$ cat src/rtl/dmem_arbiter.sv
// dmem_arbiter: two-port fixed-priority arbiter with port-1 anti-starvation in front of single-port data memory.
// Optional DMEM_ARB_ALIGN_CHECK_EN blocks misaligned accesses and reports them on err0/err1.
package dmem_pkg;
  typedef enum logic [3:0] {
    MEM_NOP, MEM_SB, MEM_SH, MEM_SW, MEM_LB, MEM_LH, MEM_LW, MEM_LBU, MEM_LHU
  } mem_op_t;
endpackage

module dmem_arbiter
  import dmem_pkg::*;
#(
  parameter int MAX_WAIT = 4,
  parameter int CNT_W    = 8
) (
  input  logic        clk,
  input  logic        rst,
  input  logic        req0,
  input  logic        req1,
  input  logic        we0,
  input  logic        we1,
  input  mem_op_t     op0,
  input  mem_op_t     op1,
  input  logic [31:0] addr0,
  input  logic [31:0] addr1,
  input  logic [31:0] wdata0,
  input  logic [31:0] wdata1,
  output logic        gnt0,
  output logic        gnt1,
  output logic        rvalid0,
  output logic        rvalid1,
  output logic [31:0] rdata0,
  output logic [31:0] rdata1,
  output logic        err0,
  output logic        err1,
  output logic        mem_wr_en,
  output mem_op_t     mem_ctrl,
  output logic [31:0] mem_addr,
  output logic [31:0] mem_data_in,
  input  logic [31:0] mem_data_out
);
  localparam logic [CNT_W-1:0] MW = CNT_W'(MAX_WAIT);
  logic [CNT_W-1:0] cnt;
  logic force_q, we, bad;
  mem_op_t op;
  logic [31:0] addr, rd;
  assign gnt1 = req1 & (force_q | ~req0);
  assign gnt0 = req0 & ~gnt1;
  always_comb begin
    op   = gnt1 ? op1 : gnt0 ? op0 : MEM_NOP;
    we   = gnt1 ? we1 : gnt0 & we0;
    addr = gnt1 ? addr1 : gnt0 ? addr0 : '0;
    mem_data_in = gnt1 ? wdata1 : gnt0 ? wdata0 : '0;
  end
`ifdef DMEM_ARB_ALIGN_CHECK_EN
  assign bad = ((op == MEM_SH || op == MEM_LH || op == MEM_LHU) & addr[0]) |
               ((op == MEM_SW || op == MEM_LW) & (|addr[1:0]));
`else
  assign bad = 1'b0;
`endif
  assign mem_wr_en = we & ~bad;
  assign mem_ctrl  = bad ? MEM_NOP : op;
  assign mem_addr  = addr;
  // stores and blocked accesses answer with zero data
  assign rd = (we | bad) ? '0 : mem_data_out;
  always_ff @(posedge clk or posedge rst) begin
    if (rst) begin
      rvalid0 <= 1'b0;
      rvalid1 <= 1'b0;
      rdata0  <= '0;
      rdata1  <= '0;
      err0    <= 1'b0;
      err1    <= 1'b0;
      cnt     <= '0;
      force_q <= 1'b0;
    end else begin
      rvalid0 <= gnt0;
      rvalid1 <= gnt1;
      if (gnt0) {rdata0, err0} <= {rd, bad};
      if (gnt1) {rdata1, err1} <= {rd, bad};
      cnt     <= (gnt1 | ~req1) ? '0 : (cnt == MW) ? cnt : cnt + 1'b1;
      force_q <= req1 & ~gnt1 & (cnt == MW);
    end
  end
endmodule

$ cat config.mk
export PLATFORM = asap7
export DESIGN_NAME = dmem_arbiter
export DESIGN_NICKNAME = d
export VERILOG_FILES = /design/src/rtl/dmem_arbiter.sv
export SDC_FILE = /design/constraint.sdc
export NUM_CORES = 1
export LEC_CHECK = 0
export ABC_AREA = 1
export ABC_CLOCK_PERIOD_IN_PS = 220
export BUFFER_PORTS_ARGS = -buffer_cell BUFx3_ASAP7_75t_R
export CAP_MARGIN = 10
export CORE_MARGIN = 1.5
export CORE_UTILIZATION = 42
export CORNER = TC
export CTS_BUF_LIST = BUFx8_ASAP7_75t_R
export DETAILED_ROUTE_END_ITERATION = 10
export GPL_TIMING_DRIVEN = 0
export PLACE_DENSITY = 0.8
export SETUP_SLACK_MARGIN = 20.0
export SLEW_MARGIN = 20
export SYNTH_ARGS = -nofsm -noshare
export SYNTH_HDL_FRONTEND = slang
export SYNTH_SLANG_ARGS = --single-unit
$ cat constraint.sdc
# times in ps, capacitances in fF
create_clock -name clk -period 220 [get_ports clk]
set_input_delay 11 -clock clk [delete_from_list [all_inputs] [get_ports clk]]
set_output_delay 11 -clock clk [all_outputs]
set_load 1 [all_outputs]
==> metrics.txt, run 1 <==
setup TNS=-7003 ps; CP arrival=276 ps; Pint=802 uW; Worst Path Required=209 ps; Reg-to-Reg Start=force_q; Final Instance Area=about 120 um2; part of the power in registers=0.321; post-synth top area share=0.436; DR pass1 iterations=4; Highest Signal Layer=M7; Nets=1109; initial core utilization=0.432; placed instance count=940; DRT Wirelength=around 2500 um; M4 WL=430 um; area post-placement=between 100 and 150 um2; Clock Sinks=75; Cells after Synth=approximately 460; RSZ-0062 raised after global routing=yes; Hold Vio Cnt, Final=0; M2 Wirelength=724 um; n_diodes=0; die width=15.5 um; Layout Area Growth over Synthesis=78.7%; ANT nets after route=0; TritonCTS Buffers=9; hold slack=1.12 ps; WL/cell=2.47 um; Worst-Margin Slew=92.2 ps; Worst Hold Class=primary input to async pin; library cells used by synthesis=20; first-pass GRT wire length=3770 um; M3 wire length=1180 um; DRC=0; Avg Inst Size Synth=0.141 um2; CTS tree=done; DR iter-0 viols=~120; Startpoint Class=flop; worst-path fanout max=10; Final setup viols=137; sequential-to-total area share from yosys stat=0.436; maximum VDD drop=0.00375 V; max_slew headroom=0.712; GRT overflow=0; ranking of synthesized cells by area=DFFASRHQNx1 44%, AOI21x1 12%, AO32x1 12%; clock tree buffer depth=2; Std-Cell Rows=45; Clock power frac=0.256; H-tree level count=3; switching share of power=0.338; power density over cell area=just over 10000 mW/mm2; Final Max Slew Viols=0; Setup crit end kind=output port; Worst R2R End=rdata1[27]; R2R depth=8; synthesis-stage register bit count=75; clk_skew=3.02 ps; final core utilization=0.772; dpl hpwl=1930 um; worst-skew pair later-pin latency=54 ps; chip height=15.5 um; Pwr Total=1.21 mW; Routability Congestion=0.666; YS warnings=1; I/O Pins=313; min Tclk post-route=287 ps; critical path type=flop to output port; Clk pin slew, worst setup/hold paths=about 17 ps; worst slack, placed=-44.2 ps; status=complete, but fails checks; Final Cycle Share=1.30; fmax=roughly 3500 MHz; vias in the first global route=6740; r2r setup slk=-50 ps; Core ar.=about 150 um2; Switch Pwr=409 uW; share of layout cells above drive strength 1=0.529; leading area contributor after synthesis=DFFASRHQNx1; IO Port Bufs=309; Post-Syn Area=65.2 um2; fin cells=1030; final worst slack=-66.9 ps; P_leak=93.0 nW; Die ar.=239 um2; Max-Cap Viols=0; via count=6938; DR vias/cell=between 6 and 7; Root Driver=BUFx8; Tot GR Track Use=0.124; largest net degree at the start of global routing=34; failing checks=setup timing; Comb power frac=0.422
layout by cell type (no fill, tap or decap), types with 22 or more instances in the layout:
cell type	n
NOR2x1	56
DFFASRHQNx1	75
AOI21x1	69
AO32x1	68
BUFx2	52
TIEHIx1	75
BUFx6f	22
BUFx3	328
NAND3x2	28
INVx1	77
logic make-up (layout without fill, tap and decap cells):
| kind of cell | Yosys count | in the layout | share of synthesized area |
|---|---|---|---|
| buffers and inverters | 123 | 524 | 0.107 |
| other | 2 | 77 | 0.00134 |
| AND/OR/NAND/NOR | 124 | 124 | 0.205 |
| flip-flops | 75 | 75 | 0.436 |
| AO/OA/AOI/OAI | 140 | 140 | 0.250 |
metal layers:
metal | track usage | vias to the layer above
M1 | - | 2426
M2 | 0.224 | 3583
M3 | 0.242 | 723
M4 | 0.0831 | 196
M5 | 0.0620 | 6
M6 | 0 | 4
M7 | 0.00212 | -
synthesized netlist by cell type:
cell	instances
NAND3x1	33
AND2x2	2
TIEHIx1	1
AND3x1	3
OR3x1	2
OAI21x1	2
AO32x1	68
NOR2x1	70
NAND2x2	1
BUFx3	14
BUFx4f	3
NAND2x1	11
OR4x1	1
AOI21x1	69
OA21x2	1
NOR3x1	1
INVx1	79
BUFx2	27
DFFASRHQNx1	75
TIELOx1	1
area by class of cell:
class / count / area, um2
Sequential cell: 75 / 28.4
Buffer: 44 / 6.07
Inverter: 79 / 3.53
Clock buffer: 9 / 1.57
Tie cell: 77 / 3.37
Clock inverter: 7 / 0.539
Multi-Input combinational cell: 264 / 34.5
Tap cell: 90 / 2.62
Fill cell: 691 / 34.3
Timing Repair Buffer: 385 / 35.9
worst max-delay path by stage:
stage / from / to / slack [ps]
after floorplan: force_q / rdata0[0] / -12
after global placement: force_q / rdata0[24] / -39
after detailed placement: force_q / rdata0[4] / -44
after CTS: force_q / mem_addr[12] / -68
after global routing: force_q / mem_addr[20] / -75
final: force_q / mem_addr[21] / -67
power groups by stage:
stage | registers [mW] | clock network (mW) | logic [mW]
3_3_place_gp | 0.396 | 0 | 0.427
4_1_cts | 0.389 | 0.313 | 0.497
6_report | 0.389 | 0.310 | 0.511
5_1_grt | 0.391 | 0.326 | 0.533
3_5_place_dp | 0.396 | 0 | 0.434
2_1_floorplan | 0.395 | 0 | 0.220
worst max-delay path: stages (launching register included):
cell and delay (ps):
DFFASRHQNx1 71, INVx1 18, AOI21x1 26, BUFx3 32, BUFx6f 21, AO32x1 33, BUFx3 20
flip-flops by register name (all words and copies together) (netlist names):
signal,count
force_q,1
rvalid0,1
rdata0,32
rdata1,32
rvalid1,1
cnt,8
timing repair:
| item | 4_1_cts | 5_1_grt |
|---|---|---|
| hold buffers | 34 | 1 |
| pin swaps | 47 | 30 |
| gates cloned | 9 | 3 |
| endpoints found under the setup margin | 143 | 143 |
| hold endpoints to repair | 82 | 2 |
| setup buffers | 10 | 17 |
| resized for setup | 114 | 26 |
No activity file was read; power rests on OpenSTA's default activity.
==> inputs of run 2 (changes only) <==
--- a/config.mk
+++ b/config.mk
@@ -5,17 +5,16 @@
 export SDC_FILE = /design/constraint.sdc
 export NUM_CORES = 1
 export LEC_CHECK = 0
-export ABC_AREA = 1
 export ABC_CLOCK_PERIOD_IN_PS = 220
 export BUFFER_PORTS_ARGS = -buffer_cell BUFx3_ASAP7_75t_R
 export CAP_MARGIN = 10
 export CORE_MARGIN = 1.5
-export CORE_UTILIZATION = 42
+export CORE_UTILIZATION = 39
 export CORNER = TC
 export CTS_BUF_LIST = BUFx8_ASAP7_75t_R
 export DETAILED_ROUTE_END_ITERATION = 10
 export GPL_TIMING_DRIVEN = 0
-export PLACE_DENSITY = 0.8
+export PLACE_DENSITY = 0.79
 export SETUP_SLACK_MARGIN = 20.0
 export SLEW_MARGIN = 20
 export SYNTH_ARGS = -nofsm -noshare
==> metrics.txt, run 2 <==
status=complete, but fails checks (unchanged); failing checks=setup timing (unchanged); critical path type=flop to output port (unchanged); register area=28.4 um2 (unchanged); WL/cell=2.51 um (was 2.47 um); Synth Flop Type=DFFASRHQNx1 (unchanged); H-tree level count=3 (unchanged); sequential-to-total area share from yosys stat=0.524 (was 0.436); fmax=3550 MHz (was 3490 MHz); P_leak=83.1 nW (was 93.0 nW); ANT nets after route=0 (unchanged); dpl hpwl=1810 um (was 1930 um); synthesis-stage register bit count=75 (unchanged); Worst Path Required=209 ps (about the same); initial core utilization=0.397 (was 0.432); power density over cell area=10100 mW/mm2 (was 10400 mW/mm2); RSZ-0062 raised after global routing=yes (unchanged); Reg-to-Reg Start=force_q (unchanged); biggest regs=rdata0: 32 flops, rdata1: 32 flops, cnt: 8 flops (unchanged); via count=6232 (was 6938); worst-path fanout max=10 (unchanged); min Tclk post-route=282 ps (was 287 ps); vias in the first global route=6075 (was 6740); Clk pin slew, worst setup/hold paths=16 ps (was 17 ps); ranking of synthesized cells by area=DFFASRHQNx1 52%, AO22x1 15%, AO32x1 15% (was DFFASRHQNx1 44%, AOI21x1 12%, AO32x1 12%); Die ar.=219 um2 (was 239 um2); R2R depth=5 (was 8); ys async rst share=1.00 (unchanged); CTS tree=done (unchanged); worst-skew pair later-pin latency=53 ps (was 54 ps); clk_skew=2.84 ps (was 3.02 ps); Pwr Total=1.02 mW (was 1.21 mW); commonest non-fill, non-tap cell in the layout=BUFx3 (unchanged); IO Port Bufs=309 (unchanged); chip height=14.8 um (was 15.5 um); Hold Vio Cnt, Final=0 (unchanged); final core utilization=0.734 (was 0.772); DRT Wirelength=2340 um (was 2550 um); Final Instance Area=100 um2 (was 117 um2); CP endpoint=mem_addr[4] (was mem_addr[21]); Root Driver=BUFx8 (unchanged); DR vias/cell=6.68 (was 6.74); n_diodes=0 (unchanged); Nets=1016 (was 1109); Tot GR Track Use=0.123 (was 0.124); critical path launch point=force_q (unchanged); TritonCTS Buffers=9 (unchanged); # fillers=625 (was 691); r2r setup slk=-10 ps (was -50 ps); area of the multi-input gates=20.7 um2 (was 34.5 um2); DRC=0 (unchanged); first-pass GRT wire length=3290 um (was 3770 um); GRT overflow=0 (unchanged); area post-placement=87.5 um2 (was 100 um2); CP arrival=271 ps (was 276 ps); largest net degree at the start of global routing=76 (was 34); share of layout cells above drive strength 1=0.616 (was 0.529); setup TNS=-4204 ps (was -7003 ps); Synth top cells by count=75 x DFFASRHQNx1, 71 x INVx1, 69 x AO32x1 (was 79 x INVx1, 75 x DFFASRHQNx1, 70 x NOR2x1); Max-Cap Viols=0 (unchanged); Final Cycle Share=1.28 (was 1.30); Routability Congestion=0.674 (was 0.666); Cells after Synth=351 (was 464); leading area contributor after synthesis=DFFASRHQNx1 (unchanged); maximum VDD drop=0.00498 V (was 0.00375 V); DR pass1 iterations=4 (unchanged); Setup crit end kind=output port (unchanged); most frequent cells in the layout=326 x BUFx3, 84 x BUFx2, 75 x DFFASRHQNx1, 75 x TIEHIx1, 69 x AO32x1 (was 328 x BUFx3, 77 x INVx1, 75 x DFFASRHQNx1, 75 x TIEHIx1, 69 x AOI21x1); clock tree buffer depth=2 (unchanged); library cells used by synthesis=23 (was 20); post-synth top area share=0.524 (was 0.436); die width=14.8 um (was 15.5 um); Final Max Slew Viols=0 (unchanged); Layout Area Growth over Synthesis=85.1% (was 78.7%); Worst Hold Class=primary input to flop (was primary input to async pin); Final setup viols=109 (was 137); most common cell in the synthesized netlist=DFFASRHQNx1 (was INVx1); Core ar.=137 um2 (was 151 um2); hold slack=11.1 ps (was 1.12 ps); max_slew headroom=0.835 (was 0.712); Clock Sinks=75 (unchanged); YS warnings=1 (unchanged); Avg Inst Size Synth=0.154 um2 (was 0.141 um2); Worst R2R End=rdata1[17] (was rdata1[27]); Post-Syn Area=54.2 um2 (was 65.2 um2); Std-Cell Rows=43 (was 45); I/O Pins=313 (unchanged); Startpoint Class=flop (unchanged); DR iter-0 viols=133 (was 122); final worst slack=-61.9 ps (was -66.9 ps); Worst-Margin Slew=52.7 ps (was 92.2 ps)
## run 2: cell count changes after synthesis, moves of 3 or more
cell	change
AND3x1	+3
AO22x1	+64
AOI21x1	-68
BUFx2	+3
BUFx3	-8
INVx1	-8
NAND2x1	-6
NAND3x1	-33
NOR2x1	-70
## run 2: cells by family (layout without fill, tap and decap cells)
kind of cell,count (synthesis),after routing,synth area share
xor+xnor,2,2,0.00592
other cells,2,77,0.00161
buf+inv,111,532,0.114
compound gates,140,140,0.318
flops,75,75,0.524
simple gates,21,21,0.0355
## run 2: routing by layer
layer / wire [um] / GRT usage / vias up
M1: - / - / 2211
M5: 257 / 0.0759 / 2
M2: 623 / 0.204 / 3158
M7: 0 / 0 / -
M6: 0 / 0 / 0
M4: 436 / 0.101 / 196
M3: 1020 / 0.233 / 665
## run 2: final cells by class
cell class | instances | area share
Buffer | 38 | 0.0424
Tap cell | 86 | 0.0250
Timing Repair Buffer | 405 | 0.354
Inverter | 73 | 0.0331
Clock inverter | 6 | 0.00480
Clock buffer | 10 | 0.0174
Multi-Input combinational cell | 163 | 0.206
Tie cell | 77 | 0.0336
Sequential cell | 75 | 0.283
## run 2: how the worst min path moves through the flow
| stage | start | end | slack (ps) | cells past startpoint |
|---|---|---|---|---|
| 6_report | mem_data_out[13] | rdata1[13] | 11 | 4 |
| 5_1_grt | mem_data_out[13] | rdata0[13] | 9 | 4 |
| 4_1_cts | rst | rdata1[16] | 7 | 2 |
| 3_5_place_dp | mem_data_out[3] | rdata0[3] | 34 | 2 |
| 3_3_place_gp | mem_data_out[24] | rdata0[24] | 34 | 2 |
| 2_1_floorplan | mem_data_out[0] | rdata0[0] | 18 | 1 |
## run 2: through the flow
| stage | setup slack [ps] | cells |
|---|---|---|
| 2_1_floorplan | 14.7 | 426 |
| 3_3_place_gp | -24.2 | 821 |
| 3_5_place_dp | -26.3 | 821 |
| 4_1_cts | -60.7 | 921 |
| 5_1_grt | -69.3 | 933 |
| 6_report | -61.9 | 933 |
## run 2: power breakdown
part / internal [mW] / switching [mW] / total, mW
Sequential: 0.317 / 0.00998 / 0.327
Combinational: 0.223 / 0.146 / 0.370
Clock: 0.166 / 0.154 / 0.319
## run 2: worst max-delay path, cell delays in order (launching register included)
cell,delay [ps]
DFFASRHQNx1,76
OAI21x1,30
INVx3,23
BUFx4f,29
AO32x1,35
BUFx3,21
## run 2: what timing repair did
action,in CTS,in global routing
setup endpoints to repair,136,138
gates resized for setup,62,50
hold buffers,65,3
pin swaps,39,9
setup buffers,15,4
endpoints found under the hold margin,65,42
cloned,4,3
==> inputs of run 3 (changes only) <==
--- a/config.mk
+++ b/config.mk
@@ -14,9 +14,10 @@
 export CTS_BUF_LIST = BUFx8_ASAP7_75t_R
 export DETAILED_ROUTE_END_ITERATION = 10
 export GPL_TIMING_DRIVEN = 0
+export HOLD_SLACK_MARGIN = 12.0
 export PLACE_DENSITY = 0.79
 export SETUP_SLACK_MARGIN = 20.0
-export SLEW_MARGIN = 20
 export SYNTH_ARGS = -nofsm -noshare
 export SYNTH_HDL_FRONTEND = slang
 export SYNTH_SLANG_ARGS = --single-unit
+export TNS_END_PERCENT = 20
==> metrics.txt, run 3 (synthesis gave the netlist of run 2 again) <==
initial core utilization=0.397 (unchanged); Tot GR Track Use=0.126 (was 0.123); power density over cell area=9950 mW/mm2 (was 10100 mW/mm2); Clk pin slew, worst setup/hold paths=16 ps (about the same); Clock Sinks=75 (unchanged); DRC=0 (unchanged); TritonCTS Buffers=9 (unchanged); Pint=700 uW (was 706 uW); switching share of power=0.310 (was 0.305); Layout Area Growth over Synthesis=88.1% (was 85.1%); Clock power frac=0.300 (was 0.314); first-pass GRT wire length=3390 um (was 3290 um); Root Driver=BUFx8 (unchanged); chip height=14.8 um (unchanged); Final setup viols=103 (was 109); Switch Pwr=315 uW (was 310 uW); n_diodes=0 (unchanged); clock tree buffer depth=2 (unchanged); GRT overflow=0 (unchanged); vias in the first global route=6166 (was 6075); clk_skew=2.70 ps (was 2.84 ps); share of layout cells above drive strength 1=0.609 (was 0.616); CP arrival=261 ps (was 271 ps); most frequent cells in the layout=320 x BUFx3, 110 x BUFx2, 75 x DFFASRHQNx1, 75 x TIEHIx1, 70 x INVx1 (was 326 x BUFx3, 84 x BUFx2, 75 x DFFASRHQNx1, 75 x TIEHIx1, 69 x AO32x1); Final Cycle Share=1.24 (was 1.28); worst-skew pair later-pin latency=53 ps (about the same); Routability Congestion=0.674 (about the same); area of the multi-input gates=20.3 um2 (was 20.7 um2); max_slew headroom=0.651 (was 0.835); DR iter-0 viols=129 (was 133); biggest regs=rdata0: 32 flops, rdata1: 32 flops, cnt: 8 flops (unchanged); maximum VDD drop=0.00547 V (was 0.00498 V); P_leak=83.6 nW (was 83.1 nW); Setup crit end kind=output port (unchanged); ANT nets after route=0 (unchanged); # fillers=565 (was 625); IO Port Bufs=309 (unchanged); via count=6411 (was 6232); Die ar.=219 um2 (unchanged); Final Instance Area=102 um2 (was 100 um2); CTS tree=done (unchanged); Pwr Total=1.02 mW (about the same); Worst Path Required=209 ps (about the same); DR vias/cell=6.71 (was 6.68); Final Max Slew Viols=0 (unchanged); DRT Wirelength=2370 um (was 2340 um); Max-Cap Viols=0 (unchanged); final worst slack=-52.0 ps (was -61.9 ps); area post-placement=87.4 um2 (was 87.5 um2); dpl hpwl=1820 um (was 1810 um); Hold Vio Cnt, Final=0 (unchanged); register area=28.4 um2 (unchanged); status=complete, but fails checks (unchanged); part of the power in registers=0.322 (about the same); DR pass1 iterations=4 (unchanged); RSZ-0062 raised after global routing=yes (unchanged); Nets=1038 (was 1016); commonest non-fill, non-tap cell in the layout=BUFx3 (unchanged); Comb power frac=0.377 (was 0.364); I/O Pins=313 (unchanged); worst-path fanout max=10 (unchanged); Std-Cell Rows=43 (unchanged); fmax=3680 MHz (was 3550 MHz); min Tclk post-route=272 ps (was 282 ps); critical path type=flop to output port (unchanged); die width=14.8 um (unchanged); H-tree level count=3 (unchanged); WL/cell=2.49 um (was 2.51 um); Startpoint Class=flop (unchanged); Worst-Margin Slew=112 ps (was 52.7 ps); Core ar.=137 um2 (unchanged); failing checks=setup timing (unchanged); Worst Hold Class=primary input to flop (unchanged); largest net degree at the start of global routing=76 (unchanged)
run 3: cell count changes in the layout (fill, tap and decap cells not counted), sizes merged:
cell / before / now
BUF: 453 / 473
INV: 79 / 81
run 3: power by group through the flow:
stage | clock network (mW) | logic, mW | registers [mW]
CTS | 0.307 | 0.357 | 0.327
global route | 0.319 | 0.398 | 0.328
global placement | 0 | 0.310 | 0.333
finish | 0.305 | 0.383 | 0.327
floorplan | 0 | 0.127 | 0.332
detailed placement | 0 | 0.313 | 0.334
run 3: through the flow:
stage / TNS, ps / utilization / instances / hold slack [ps] / worst slack [ps]
after floorplan: 0 / - / 426 / 17.7 / 14.7
after global placement: -1821 / 0.639 / 821 / 33.6 / -29.4
after detailed placement: -1985 / 0.639 / 821 / 33.9 / -29.5
after CTS: -3615 / 0.721 / 940 / 12.1 / -49.9
after global routing: -5257 / 0.746 / 955 / 12.2 / -59.6
final: -4295 / 0.746 / 955 / 12.0 / -52.0
run 3: cell type report:
class	instances	area share
multi-input cells	163	0.199
tie cells	77	0.0330
repair buffers	426	0.360
inverters	73	0.0323
repair inverters	1	0.000572
clock buffers	9	0.0154
flip-flops and latches	75	0.279
well taps	86	0.0246
plain buffers	38	0.0519
clock inverters	7	0.00529
run 3: final timing paths:
| kind | slack, ps | endpoint | cells past startpoint | start |
|---|---|---|---|---|
| max | -52 | mem_addr[29] | 6 | force_q |
| min | 12 | rvalid0 | 4 | req0 |
| max in group asynchronous | 125 | rdata0[4] | 5 | rst |
| min reg2reg | 71 | rdata0[23] | 2 | rdata0[23] |
| max reg2reg | -37 | rdata1[2] | 7 | force_q |
| min in group asynchronous | 13 | rdata1[19] | 4 | rst |
run 3: worst max-delay path, stage by stage, from the launching register on:
cell and delay (ps):
DFFASRHQNx1 64, BUFx3 28, NAND2x2 18, BUFx12f 26, BUFx12f 20, AO32x1 26, BUFx3 20
run 3: timing repair:
action	in CTS	in global routing
endpoints found under the hold margin	64	22
gates resized for setup	62	56
hold buffers	95	3
endpoints found under the setup margin	135	138
setup buffers	4	8
cloned	4	2
pin swaps	23	62
run 3: per-layer routing:
metal / vias up / GRT usage / wire length [um]
M3: 710 / 0.240 / 1050
M6: 0 / 0 / 0
M5: 2 / 0.0653 / 234
M7: - / 0 / 0
M1: 2255 / - / -
M4: 180 / 0.103 / 460
M2: 3264 / 0.217 / 630
